==> src/rtl/step_move_sched_pkg.sv <==
// step_move_sched_pkg -- shared FSM encoding, idle dwell code and step-count width
// Rev 1.0
`default_nettype none

package step_move_sched_pkg;

  typedef enum logic [1:0] {
    IDLE   = 2'd0,
    LOAD   = 2'd1,
    RUN    = 2'd2,
    FINISH = 2'd3
  } state_t;

  localparam logic [3:0] c_idle_dwell = 4'hF;
  localparam int         c_step_w     = 16;

endpackage

`default_nettype wire

==> src/rtl/step_stall_wdt.sv <==
// step_stall_wdt -- 1 ms timebase plus stall watchdog, restarted by every step event
// Rev 1.0
`default_nettype none

module step_stall_wdt #(
  parameter logic [15:0] T1MS     = 16'd49999,
  parameter logic [7:0]  STALL_MS = 8'd100
) (
  input  logic clk,
  input  logic rst,
  input  logic i_run,
  input  logic i_step,
  output logic o_stall
);

  logic [15:0] r_cyc;
  logic [7:0]  r_ms;
  logic        w_tick;

  assign w_tick  = (r_cyc == T1MS);
  // The ms tick that completes the STALL_MS-th idle millisecond raises the fault.
  assign o_stall = i_run && !i_step && w_tick && (r_ms == (STALL_MS - 8'd1));

  always_ff @(posedge clk or posedge rst) begin
    if (rst) begin
      r_cyc <= 16'd0;
      r_ms  <= 8'd0;
    end else if (!i_run || i_step) begin
      r_cyc <= 16'd0;
      r_ms  <= 8'd0;
    end else if (w_tick) begin
      r_cyc <= 16'd0;
      r_ms  <= r_ms + 8'd1;
    end else begin
      r_cyc <= r_cyc + 16'd1;
    end
  end

endmodule

`default_nettype wire

==> src/rtl/step_move_sched.sv <==
// step_move_sched -- stepper move scheduler: command capture, step counting, abort/stall fault
// Optional macro RAMP_EN adds an accel/decel dwell ramp. Rev 1.0
`default_nettype none

module step_move_sched
  import step_move_sched_pkg::*;
#(
  parameter logic [15:0] T1MS     = 16'd49999,
  parameter logic [7:0]  STALL_MS = 8'd100
) (
  input  logic                clk,
  input  logic                rst,
  input  logic                cmd_valid,
  output logic                cmd_ready,
  input  logic                cmd_dir,
  input  logic [c_step_w-1:0] cmd_steps,
  input  logic [3:0]          cmd_speed,
  input  logic                abort,
  input  logic [3:0]          phase_in,
  output logic                drv_start,
  output logic                drv_dir,
  output logic [3:0]          drv_speed,
  output logic                busy,
  output logic                done,
  output logic                fault,
  output logic [c_step_w-1:0] steps_left
);

  state_t              r_state;
  state_t              w_state_nxt;
  logic [3:0]          r_prev_phase;
  logic [3:0]          r_speed;
  logic [3:0]          r_drv_speed;
  logic                r_drv_start;
  logic                r_drv_dir;
  logic                r_fault;
  logic [c_step_w-1:0] r_steps_left;
  logic                w_run;
  logic                w_step;
  logic                w_stall;
  logic                w_final;
  logic                w_accept;

  assign w_run    = (r_state == RUN);
  assign w_step   = (phase_in != r_prev_phase) && (phase_in != 4'b0000);
  assign w_accept = cmd_valid && (r_state == IDLE);
  // Leave RUN on the edge of the last step so drv_start drops the following cycle.
  assign w_final  = (r_steps_left == '0) || (w_step && (r_steps_left == c_step_w'(1)));

  step_stall_wdt #(
    .T1MS     (T1MS),
    .STALL_MS (STALL_MS)
  ) u_wdt (
    .clk     (clk),
    .rst     (rst),
    .i_run   (w_run),
    .i_step  (w_step),
    .o_stall (w_stall)
  );

  always_comb begin
    w_state_nxt = r_state;
    case (r_state)
      IDLE:    if (cmd_valid) w_state_nxt = LOAD;
      LOAD:    w_state_nxt = (r_steps_left != '0) ? RUN : FINISH;
      RUN:     if (abort || w_stall || w_final) w_state_nxt = FINISH;
      FINISH:  w_state_nxt = IDLE;
      default: w_state_nxt = IDLE;
    endcase
  end

  always_ff @(posedge clk or posedge rst) begin
    if (rst) begin
      r_state      <= IDLE;
      r_prev_phase <= 4'b0000;
      r_speed      <= c_idle_dwell;
      r_drv_speed  <= c_idle_dwell;
      r_drv_start  <= 1'b0;
      r_drv_dir    <= 1'b0;
      r_fault      <= 1'b0;
      r_steps_left <= '0;
    end else begin
      r_state      <= w_state_nxt;
      r_prev_phase <= phase_in;
      r_drv_start  <= (w_state_nxt == RUN);
      if (w_accept) begin
        r_drv_dir    <= cmd_dir;
        r_speed      <= cmd_speed;
        r_steps_left <= cmd_steps;
        r_fault      <= 1'b0;
      end
      // Abort wins over a coincident final step: the count is left untouched.
      if (w_run) begin
        if (abort || w_stall) begin
          r_fault <= 1'b1;
        end else if (w_step && (r_steps_left != '0)) begin
          r_steps_left <= r_steps_left - c_step_w'(1);
        end
      end
`ifdef RAMP_EN
      if (w_state_nxt != RUN) begin
        r_drv_speed <= c_idle_dwell;
      end else if (w_run && w_step) begin
        if (r_steps_left <= c_step_w'(c_idle_dwell - r_drv_speed)) begin
          if (r_drv_speed != c_idle_dwell) r_drv_speed <= r_drv_speed + 4'd1;
        end else if (r_drv_speed > r_speed) begin
          r_drv_speed <= r_drv_speed - 4'd1;
        end
      end
`else
      r_drv_speed <= (w_state_nxt == RUN) ? r_speed : c_idle_dwell;
`endif
    end
  end

  assign cmd_ready  = (r_state == IDLE);
  assign busy       = (r_state != IDLE);
  assign done       = (r_state == FINISH);
  assign drv_start  = r_drv_start;
  assign drv_dir    = r_drv_dir;
  assign drv_speed  = r_drv_speed;
  assign fault      = r_fault;
  assign steps_left = r_steps_left;

endmodule

`default_nettype wire

==> config.mk <==
export PLATFORM = ihp-sg13g2
export DESIGN_NAME = step_move_sched
export DESIGN_NICKNAME = d
export VERILOG_FILES = /design/src/rtl/step_move_sched_pkg.sv /design/src/rtl/step_stall_wdt.sv /design/src/rtl/step_move_sched.sv
export SDC_FILE = /design/constraint.sdc
export NUM_CORES = 1
export LEC_CHECK = 0
export BUFFER_PORTS_ARGS = -buffer_cell sg13g2_buf_2
export CORE_ASPECT_RATIO = 0.6
export CORE_UTILIZATION = 50
export DETAILED_ROUTE_END_ITERATION = 12
export PLACE_DENSITY = 0.74
export REMOVE_ABC_BUFFERS = 1
export SLEW_MARGIN = 10
export SYNTH_ARGS = -nofsm -noshare
export SYNTH_HDL_FRONTEND = slang
export SYNTH_SLANG_ARGS = --single-unit
==> constraint.sdc <==
create_clock -name clk -period 2.08 [get_ports clk]
set_input_delay 0.312 -clock clk [delete_from_list [all_inputs] [get_ports clk]]
set_output_delay 0.312 -clock clk [all_outputs]
set_load 0.1 [all_outputs]
Word-level counts from Yosys, hierarchy flattened
Index checks and enable logic that the tools add are counted.
{"block": "totals", "regBits": 57, "output_inout_bits": 26}
{"block": "op_classes", "addsub": 3, "n_eq_ne": 8, "muxes": 16, "n_reduce_logical": 19}
{"op": "$mux W16", "n": 6}
{"op": "$add A16 B1 Y16 const B", "n": 1}
{"op": "$eq A16 B1 Y1 const B", "n": 1}
{"op": "$eq A16 B16 Y1 const B", "n": 1}
{"op": "$logic_not A16 Y1", "n": 1}
{"op": "$mux W8", "n": 2}
{"op": "$reduce_bool A16 Y1", "n": 1}
{"op": "$sub A16 B1 Y16 const B", "n": 1}
{"op": "$add A8 B1 Y8 const B", "n": 1}
{"op": "$eq A8 B7 Y1 const B", "n": 1}
{"op": "$pmux W2 S4", "n": 1}
{"op": "$logic_and A1 B1 Y1", "n": 7}
{"op": "$eq A2 B2 Y1 const B", "n": 3}
{"op": "$logic_or A1 B1 Y1", "n": 4}
{"op": "$mux W1", "n": 4}
{"op": "$mux W2", "n": 2}
{"op": "$mux W4", "n": 1}
{"op": "$ne A4 B4 Y1", "n": 1}
{"op": "$reduce_bool A2 Y1", "n": 2}
{"op": "$reduce_bool A4 Y1", "n": 1}
{"op": "$eq A2 B1 Y1 const B", "n": 1}
{"op": "$logic_not A1 Y1", "n": 2}
{"op": "$logic_not A2 Y1", "n": 1}

Logic depth before layout (Yosys ltp)
Gate-level depths: netlist (run 1).
{"block": "logic_depth", "word_depth": 12, "depth_mapped": 7, "ltp_nobuf": 5}

Hierarchy
Synthesis (run 1) repeated with hierarchy kept, for this count alone.
{"block": "hier_totals", "hier_cells": 316, "area_unflattened_um2": 5391.9}
{"mod": "step_move_sched", "n_inst": 1, "cells_per_inst": 182, "area_each_um2": 3156.6}
{"mod": "step_stall_wdt", "n_inst": 1, "cells_per_inst": 134, "area_each_um2": 2235.3}

Least setup slack after synthesis (run 1)
No wires, ideal clock.
{"block": "synth_path", "path_type": "flip-flop to output port", "from": "reg r_state[1]", "to": "out busy", "arrival_time_ns": 1.519, "required_ns": 1.768, "setup_slack_ns": 0.249, "path_stages_with_launch": 3, "n_path_buf": 0, "cell_sequence": "dfrbpq_1 nor2_1 inv_1"}
{"block": "synth_between", "elab_chain_len": 1}
{"item": "from (decl)", "line": "step_move_sched.sv:29", "text": "state_t r_state;"}
{"item": "from (signal assigned)", "line": "step_move_sched.sv:83", "text": "r_state <= w_state_nxt;"}
{"item": "$reduce_bool A2 Y1", "line": "step_move_sched.sv:117", "text": "assign busy = (r_state != IDLE);"}
{"item": "to (decl)", "line": "step_move_sched.sv:23", "text": "output logic busy,"}
No other way between the ends.

Worst setup path after layout (run 1)
{"block": "layout_path", "from": "reg r_steps_left[12], in the netlist steps_left[12]", "to": "reg r_steps_left[1], in the netlist steps_left[1]"}
{"block": "layout_between", "elab_chain_len": 5}
{"item": "from (decl)", "line": "step_move_sched.sv:37", "text": "logic [c_step_w-1:0] r_steps_left;"}
{"item": "from (signal assigned)", "line": "step_move_sched.sv:89", "text": "r_steps_left <= cmd_steps;"}
{"item": "from (signal assigned)", "line": "step_move_sched.sv:97", "text": "r_steps_left <= r_steps_left - c_step_w'(1);"}
{"item": "$reduce_bool A16 Y1", "line": "step_move_sched.sv:96", "text": "end else if (w_step && (r_steps_left != '0)) begin"}
{"item": "$logic_and A1 B1 Y1", "line": "step_move_sched.sv:96"}
{"item": "$mux W16", "line": "step_move_sched.sv:96"}
{"item": "$mux W16", "line": "step_move_sched.sv:94", "text": "if (abort || w_stall) begin"}
{"item": "$mux W16", "line": "step_move_sched.sv:93", "text": "if (w_run) begin"}
No other way between the ends.
A chain may end at the register's enable or synchronous reset.

==> flow_metrics.env, run 1 <==
export IMPL_synthTopCellsByCount="dfrbpq_1 (57), nor2_1 (37), nand2_1 (21)"
export IMPL_routed_wl_mm=9.952
export IMPL_n_fill_cell=523
export IMPL_clk_insertion_delay_late_ns=0.33
export IMPL_start_kind="register"
export IMPL_wl_metal3_mm=4.960
export IMPL_relSlewSlack=0.8232
export IMPL_synth_top_cell_area_share=0.5244
export IMPL_grt_max_degree=17
export IMPL_antenna_found_initial=0
export IMPL_grt_overflow=0
export IMPL_hp_class="primary input to register"
export IMPL_yosys_most_used_dff="dfrbpq_1"
export IMPL_drv_slew=0
export IMPL_fmax_mhz=636.3
export IMPL_metal4RoutedLength_um=120
export IMPL_end_kind="register"
export IMPL_power_density_nw_per_um2=722.3
export IMPL_min_delay_start="phase_in[1]"
export IMPL_die_w_um=168.2
export IMPL_netlist_area_um2=5325
export IMPL_violations="max-fanout violations"
export IMPL_yosys_register_bits=57
export IMPL_gp_congestion=0.4933
export IMPL_tns_ns=0
export IMPL_period_needed_ns=1.572
export IMPL_synth_cell_type_count=31
export IMPL_fin_area_um2=6312
export IMPL_initial_core_util=0.5298
export IMPL_preCtsSetupSlack_ns=0.3997
export IMPL_ant_nets=0
export IMPL_drtIter0Drc=127
export IMPL_antenna_cells=0
export IMPL_cts_resized=0
export IMPL_r2r_start="steps_left[12]"
export IMPL_dp_hpwl_mm=7.690
export IMPL_grt_usage=0.07693
export IMPL_clock_skew_ns=0.003126
export IMPL_final_seq_area_um2=2792
export IMPL_die_h_um=114.9
export IMPL_area_growth_pct=18.53
export IMPL_cts_htree_levels=4
export IMPL_wl_per_cell_um=24.82
export IMPL_rows=20
export IMPL_pin_count=55
export IMPL_cts_clk_slew_worst_paths_ns=0.03
export IMPL_clk_path_buf_depth=2
export IMPL_synth_most_common_cell="dfrbpq_1"
export IMPL_syn_mean_instance_area_um2=17.07
export IMPL_dpl_cell_area_um2=5882
export IMPL_viasPerCell=6.112
export IMPL_crit_start="steps_left[12]"
export IMPL_rsz0062_at_grt="no"
export IMPL_finalSetupViolations=0
export IMPL_multi_input_area_um2=2322
export IMPL_remaining_drc_errors=0
export IMPL_ir_worst_vdd_uv=6802
export IMPL_vias=2451
export IMPL_tapCellCount=0
export IMPL_io_buffers=54
export IMPL_critPathArrivalTime_ns=1.77
export IMPL_hold_buffers=0
export IMPL_cts_root_buf="buf_4"
export IMPL_die_area_um2=19340
export IMPL_ys_seq_area_frac=0.5244
export IMPL_p_leak_nw=266.4
export IMPL_numClockSinks=57
export IMPL_cap_violations=0
export IMPL_fin_ws_ns=0.5084
export IMPL_synth_top_area_cell="dfrbpq_1"
export IMPL_cp_max_fo=8
export IMPL_drive_gt1_frac=0.1920
export IMPL_ys_warnings_count=1
export IMPL_cp_data_required_time_ns=2.28
export IMPL_core_um2=10050
export IMPL_fin_crit_sh=0.7556
export IMPL_hold_viol=0
export IMPL_grt_pass1_vias=2684
export IMPL_final_nets=425
export IMPL_cts_buffers=17
export IMPL_utilization=0.6280
export IMPL_syn_inst=312
export IMPL_status="finished with violations"
export IMPL_drt_metal2_wl_mm=4.853
export IMPL_cts_tree="built"
export IMPL_postCtsSetupRepairBufs=0
export IMPL_grt_pass1_wl_mm=16.51
export IMPL_firstDrtPassIters=4
export IMPL_tightest_slew_ns=0.4433
export IMPL_fanout_violations=1
export IMPL_synth_area_top_cells="dfrbpq_1 (52%), nor2_1 (5.0%), xor2_1 (4.4%), nor4_1 (3.1%), nand3_1 (2.9%)"
export IMPL_path_class="register to register"
-- worst max-delay path, stage by stage (launching register included) --
cell	delay, ns
dfrbpq_1	0.25
nor4_1	0.12
and2_1	0.15
a221oi_1	0.39
buf_1	0.26
mux2_1	0.20
o21ai_1	0.08
-- flip-flops by register name, indices dropped and copies added, names as in the netlist --
| register | flops |
|---|---|
| u_wdt.r_cyc | 16 |
| drv_dir | 1 |
| r_state | 2 |
| u_wdt.r_ms | 8 |
| r_speed | 4 |
| drv_speed | 4 |
| r_prev_phase | 4 |
| drv_start | 1 |
| steps_left | 16 |
| fault | 1 |
-- layout make-up --
class,instances,area share
clock buffer,17,0.06209
clock inverter,7,0.006036
inverter,19,0.01638
multi-input combinational,223,0.3679
sequential,57,0.4424
timing repair buffer,78,0.1052
-- final timing paths --
kind                       slack, ns  depth (start not counted)         endpoint
max in group asynchronous       1.30                          4    u_wdt.r_ms[4]
min in group asynchronous       0.28                          2     drv_speed[2]
max reg2reg                     0.51                          6    steps_left[1]
min reg2reg                     0.28                          2     drv_speed[3]
min                             0.09                          1  r_prev_phase[1]
max                             0.51                          6    steps_left[1]
-- metal layers --
metal | share of wire | GRT usage | vias up
Metal5 | 0.0018 | 0 | -
Metal4 | 0.012 | 0 | 4
Metal3 | 0.50 | 0.1371 | 28
Metal2 | 0.49 | 0.1754 | 1106
Metal1 | - | - | 1313
-- placed cells by master (no fill, tap or decap), types with 16 or more instances in the layout --
cell type	n
nand3_1	17
nand2_1	21
inv_1	26
buf_1	24
o21ai_1	17
nor2_1	37
buf_2	54
xor2_1	16
dfrbpq_1	57
buf_8	16
-- logic make-up after synthesis --
| logic type | after synthesis | synth area share |
|---|---|---|
| buffers and inverters | 32 | 0.03952 |
| DFF | 57 | 0.5244 |
| and+or+nand+nor | 155 | 0.2787 |
| AOI/OAI and AO/OA | 39 | 0.07559 |
| muxes | 4 | 0.01363 |
| xor gates and xnor gates | 25 | 0.06815 |
-- metrics by stage --
stage,cells,power (mW),hold WS [ns]
2_1_floorplan,299,3.290,0.2576
3_5_place_dp,377,3.668,0.2690
6_report,401,4.560,0.09080
3_3_place_gp,377,3.648,0.2695
4_1_cts,401,4.583,0.07757
5_1_grt,401,4.752,0.06418
-- power by group --
| group | switching, mW | internal (mW) |
|---|---|---|
| logic | 1.22 | 0.388 |
| clock network | 0.319 | 0.588 |
| registers | 0.175 | 1.87 |
| total | 1.71 | 2.84 |
(Power assumes the default switching activity.)
==> run 2, diff against run 1 <==
- ABC_AREA: not set -> 1
- clock period: 2.08 -> 1.6 ns (I/O delays scaled with it)
==> flow_metrics.env, run 2 <==
export IMPL_status="finished with violations"
export IMPL_violations="max-fanout violations"
export IMPL_seq_power_share=0.442
export IMPL_grt_pass1_wl_mm=15.54
export IMPL_cap_violations=0
export IMPL_yosys_register_bits=57
export IMPL_path_cells="nor3_2 > nand2b_1 > nor2_2 > nand4_1 > nor2_2 > nand2_2 > nand2_2 > inv_2 > nor2_2 > inv_2 > buf_2 > o21ai_1"
export IMPL_worst_r2r_path_depth=12
export IMPL_power_mw=5.799
export IMPL_hp_class="primary input to register"
export IMPL_tightest_slew_ns=0.2493
export IMPL_power_density_nw_per_um2=930.7
export IMPL_ff2ff_setup_slack_ns=0.12
export IMPL_vias=2486
export IMPL_remaining_drc_errors=0
export IMPL_tns_ns=0
export IMPL_ys_seq_area_frac=0.5481
export IMPL_firstDrtPassIters=4
export IMPL_die_w_um=165.3
export IMPL_antenna_cells=0
export IMPL_drv_slew=0
export IMPL_synthTopCellsByCount="dfrbpq_1 (57), inv_1 (50), nor2_1 (41)"
export IMPL_final_cell_mix="inv_1 (57), dfrbpq_1 (57), buf_2 (56), nor2_1 (41), o21ai_1 (29)"
export IMPL_fmax_mhz=676.2
export IMPL_start_kind="register"
export IMPL_synth_cell_type_count=27
export IMPL_numClockSinks=57
export IMPL_synth_area_top_cells="dfrbpq_1 (55%), nor2_1 (5.8%), inv_1 (5.3%), o21ai_1 (5.2%), nor3_1 (4.3%)"
export IMPL_die_area_um2=18710
export IMPL_cts_root_buf="buf_4"
export IMPL_r2r_end="steps_left[2]"
export IMPL_routed_wl_mm=9.891
export IMPL_drive_gt1_frac=0.2243
export IMPL_grt_pass1_vias=2599
export IMPL_dp_hpwl_mm=7.543
export IMPL_period_needed_ns=1.479
export IMPL_p_sw_mw=2.161
export IMPL_grt_max_degree=17
export IMPL_yosys_most_used_dff="dfrbpq_1"
export IMPL_grt_overflow=0
export IMPL_die_h_um=113.2
export IMPL_cts_buffers=17
export IMPL_final_nets=452
export IMPL_p_clk_frac=0.205
export IMPL_cts_tree="built"
export IMPL_synth_most_common_cell="dfrbpq_1"
export IMPL_p_comb_frac=0.352
export IMPL_hold_viol=0
export IMPL_ant_nets=0
export IMPL_syn_mean_instance_area_um2=15.72
export IMPL_final_seq_area_um2=2792
export IMPL_synth_top_cell_area_share=0.5481
export IMPL_netlist_area_um2=5095
export IMPL_area_growth_pct=22.29
export IMPL_clock_skew_ns=0.004562
export IMPL_synth_top_area_cell="dfrbpq_1"
export IMPL_wl_per_cell_um=23.11
export IMPL_sw_frac_of_total=0.3727
export IMPL_p_leak_nw=259.2
export IMPL_cp_max_fo=8
export IMPL_clk_path_buf_depth=2
export IMPL_initial_core_util=0.5200
export IMPL_min_delay_start="cmd_speed[0]"
export IMPL_cpPeakStageDelay_ns=0.22
export IMPL_grt_usage=0.07494
export IMPL_core_um2=9798
export IMPL_end_kind="register"
export IMPL_fanout_violations=1
export IMPL_hold_path_end="r_speed[0]"
export IMPL_p_int_mw=3.638
export IMPL_clk_insertion_delay_late_ns=0.33
export IMPL_path_class="register to register"
export IMPL_cp_slowest_cell="dfrbpq_1"
export IMPL_multi_input_area_um2=1938
export IMPL_cp_data_required_time_ns=1.79
export IMPL_n_fill_cell=501
export IMPL_antenna_found_initial=0
export IMPL_cts_clk_slew_worst_paths_ns=0.03
export IMPL_critPathArrivalTime_ns=1.67
export IMPL_drtIter0Drc=101
export IMPL_syn_inst=324
export IMPL_cts_htree_levels=4
export IMPL_relSlewSlack=0.9006
export IMPL_viasPerCell=5.808
export IMPL_finalSetupViolations=0
export IMPL_io_buffers=54
export IMPL_tapCellCount=0
export IMPL_pin_count=55
export IMPL_ys_warnings_count=1
export IMPL_rows=20
export IMPL_rsz0062_at_grt="no"
export IMPL_crit_top_cell="nor2_2"
export IMPL_utilization=0.6359
export IMPL_ir_worst_vdd_uv=12730
export IMPL_r2r_start="steps_left[5]"
export IMPL_gp_congestion=0.5237
export IMPL_holdPathStages=2
export IMPL_fin_crit_sh=0.9242
run 2: cell count changes after synthesis, moves of 6 or more:
cell     delta
nor3_1     +11
or3_1       -9
o21ai_1    +12
nor4_1     -14
inv_2       +6
nor2b_1     +6
xor2_1     -15
and2_1      -9
inv_1      +31
run 2: how the worst max path moves through the flow:
| stage | end | slack [ns] | from |
|---|---|---|---|
| finish | steps_left[2] | 0.12 | steps_left[5] |
| global route | drv_speed[0] | 0.01 | u_wdt.r_cyc[0] |
| CTS | u_wdt.r_cyc[15] | 0.11 | u_wdt.r_cyc[0] |
| detailed placement | drv_speed[2] | 0.09 | phase_in[3] |
| global placement | drv_speed[0] | 0.13 | phase_in[3] |
| floorplan | steps_left[2] | -0.50 | r_state[1] |
run 2: per-stage QoR:
step                      hold slack, ns  setup WS [ns]  instance area [um^2]  cells
after floorplan                   0.2569        -0.5016                  5042    319
after global placement            0.2634         0.1265                  5710    397
after detailed placement          0.2637        0.09177                  5710    397
after CTS                       0.007834         0.1135                  6140    421
after global routing             0.03486       0.009966                  6231    428
final                            0.05598         0.1212                  6231    428
run 2: cell type report:
class                           instances  share of cell area
Clock inverter                          7            0.006115
Inverter                               56             0.05067
Clock buffer                           17             0.06290
Multi-Input combinational cell        206              0.3110
Sequential cell                        57              0.4482
Timing Repair Buffer                   85              0.1211
run 2: power by group through the flow:
| stage | Clock, mW | Combinational, mW | Sequential, mW |
|---|---|---|---|
| 2_1_floorplan | 0 | 0.815 | 3.30 |
| 3_5_place_dp | 0 | 2.03 | 2.58 |
| 6_report | 1.19 | 2.04 | 2.57 |
| 3_3_place_gp | 0 | 2.01 | 2.57 |
| 5_1_grt | 1.27 | 2.18 | 2.59 |
| 4_1_cts | 1.21 | 2.04 | 2.57 |
run 2: layer usage:
layer | track usage | wire, um | up-vias
Metal1 | - | - | 1308
Metal2 | 0.1677 | 4916 | 1135
Metal3 | 0.1350 | 4819 | 43
Metal4 | 0 | 154 | 0
Metal5 | 0 | 0 | -
run 2: cells by family after synthesis:
kind of cell / Yosys count / synth area share
buf+inv: 61 / 0.07230
simple gates: 143 / 0.2479
compound gates: 49 / 0.09111
mux: 1 / 0.003561
flops: 57 / 0.5481
xor+xnor: 13 / 0.03704
run 2: timing repair:
action                     in CTS  in global routing
gates resized for setup         0                  1
hold buffers                    0                  4
hold endpoints to repair        0                  4
setup endpoints to repair       0                  7
setup buffers                   0                  3
run 2: critical path, delay by kind of cell (launching register included):
kind | cells | cell delay, ns
buffers and inverters | 3 | 0.27
AOI/OAI and AO/OA | 1 | 0.10
DFF | 1 | 0.22
and+or+nand+nor | 8 | 0.75
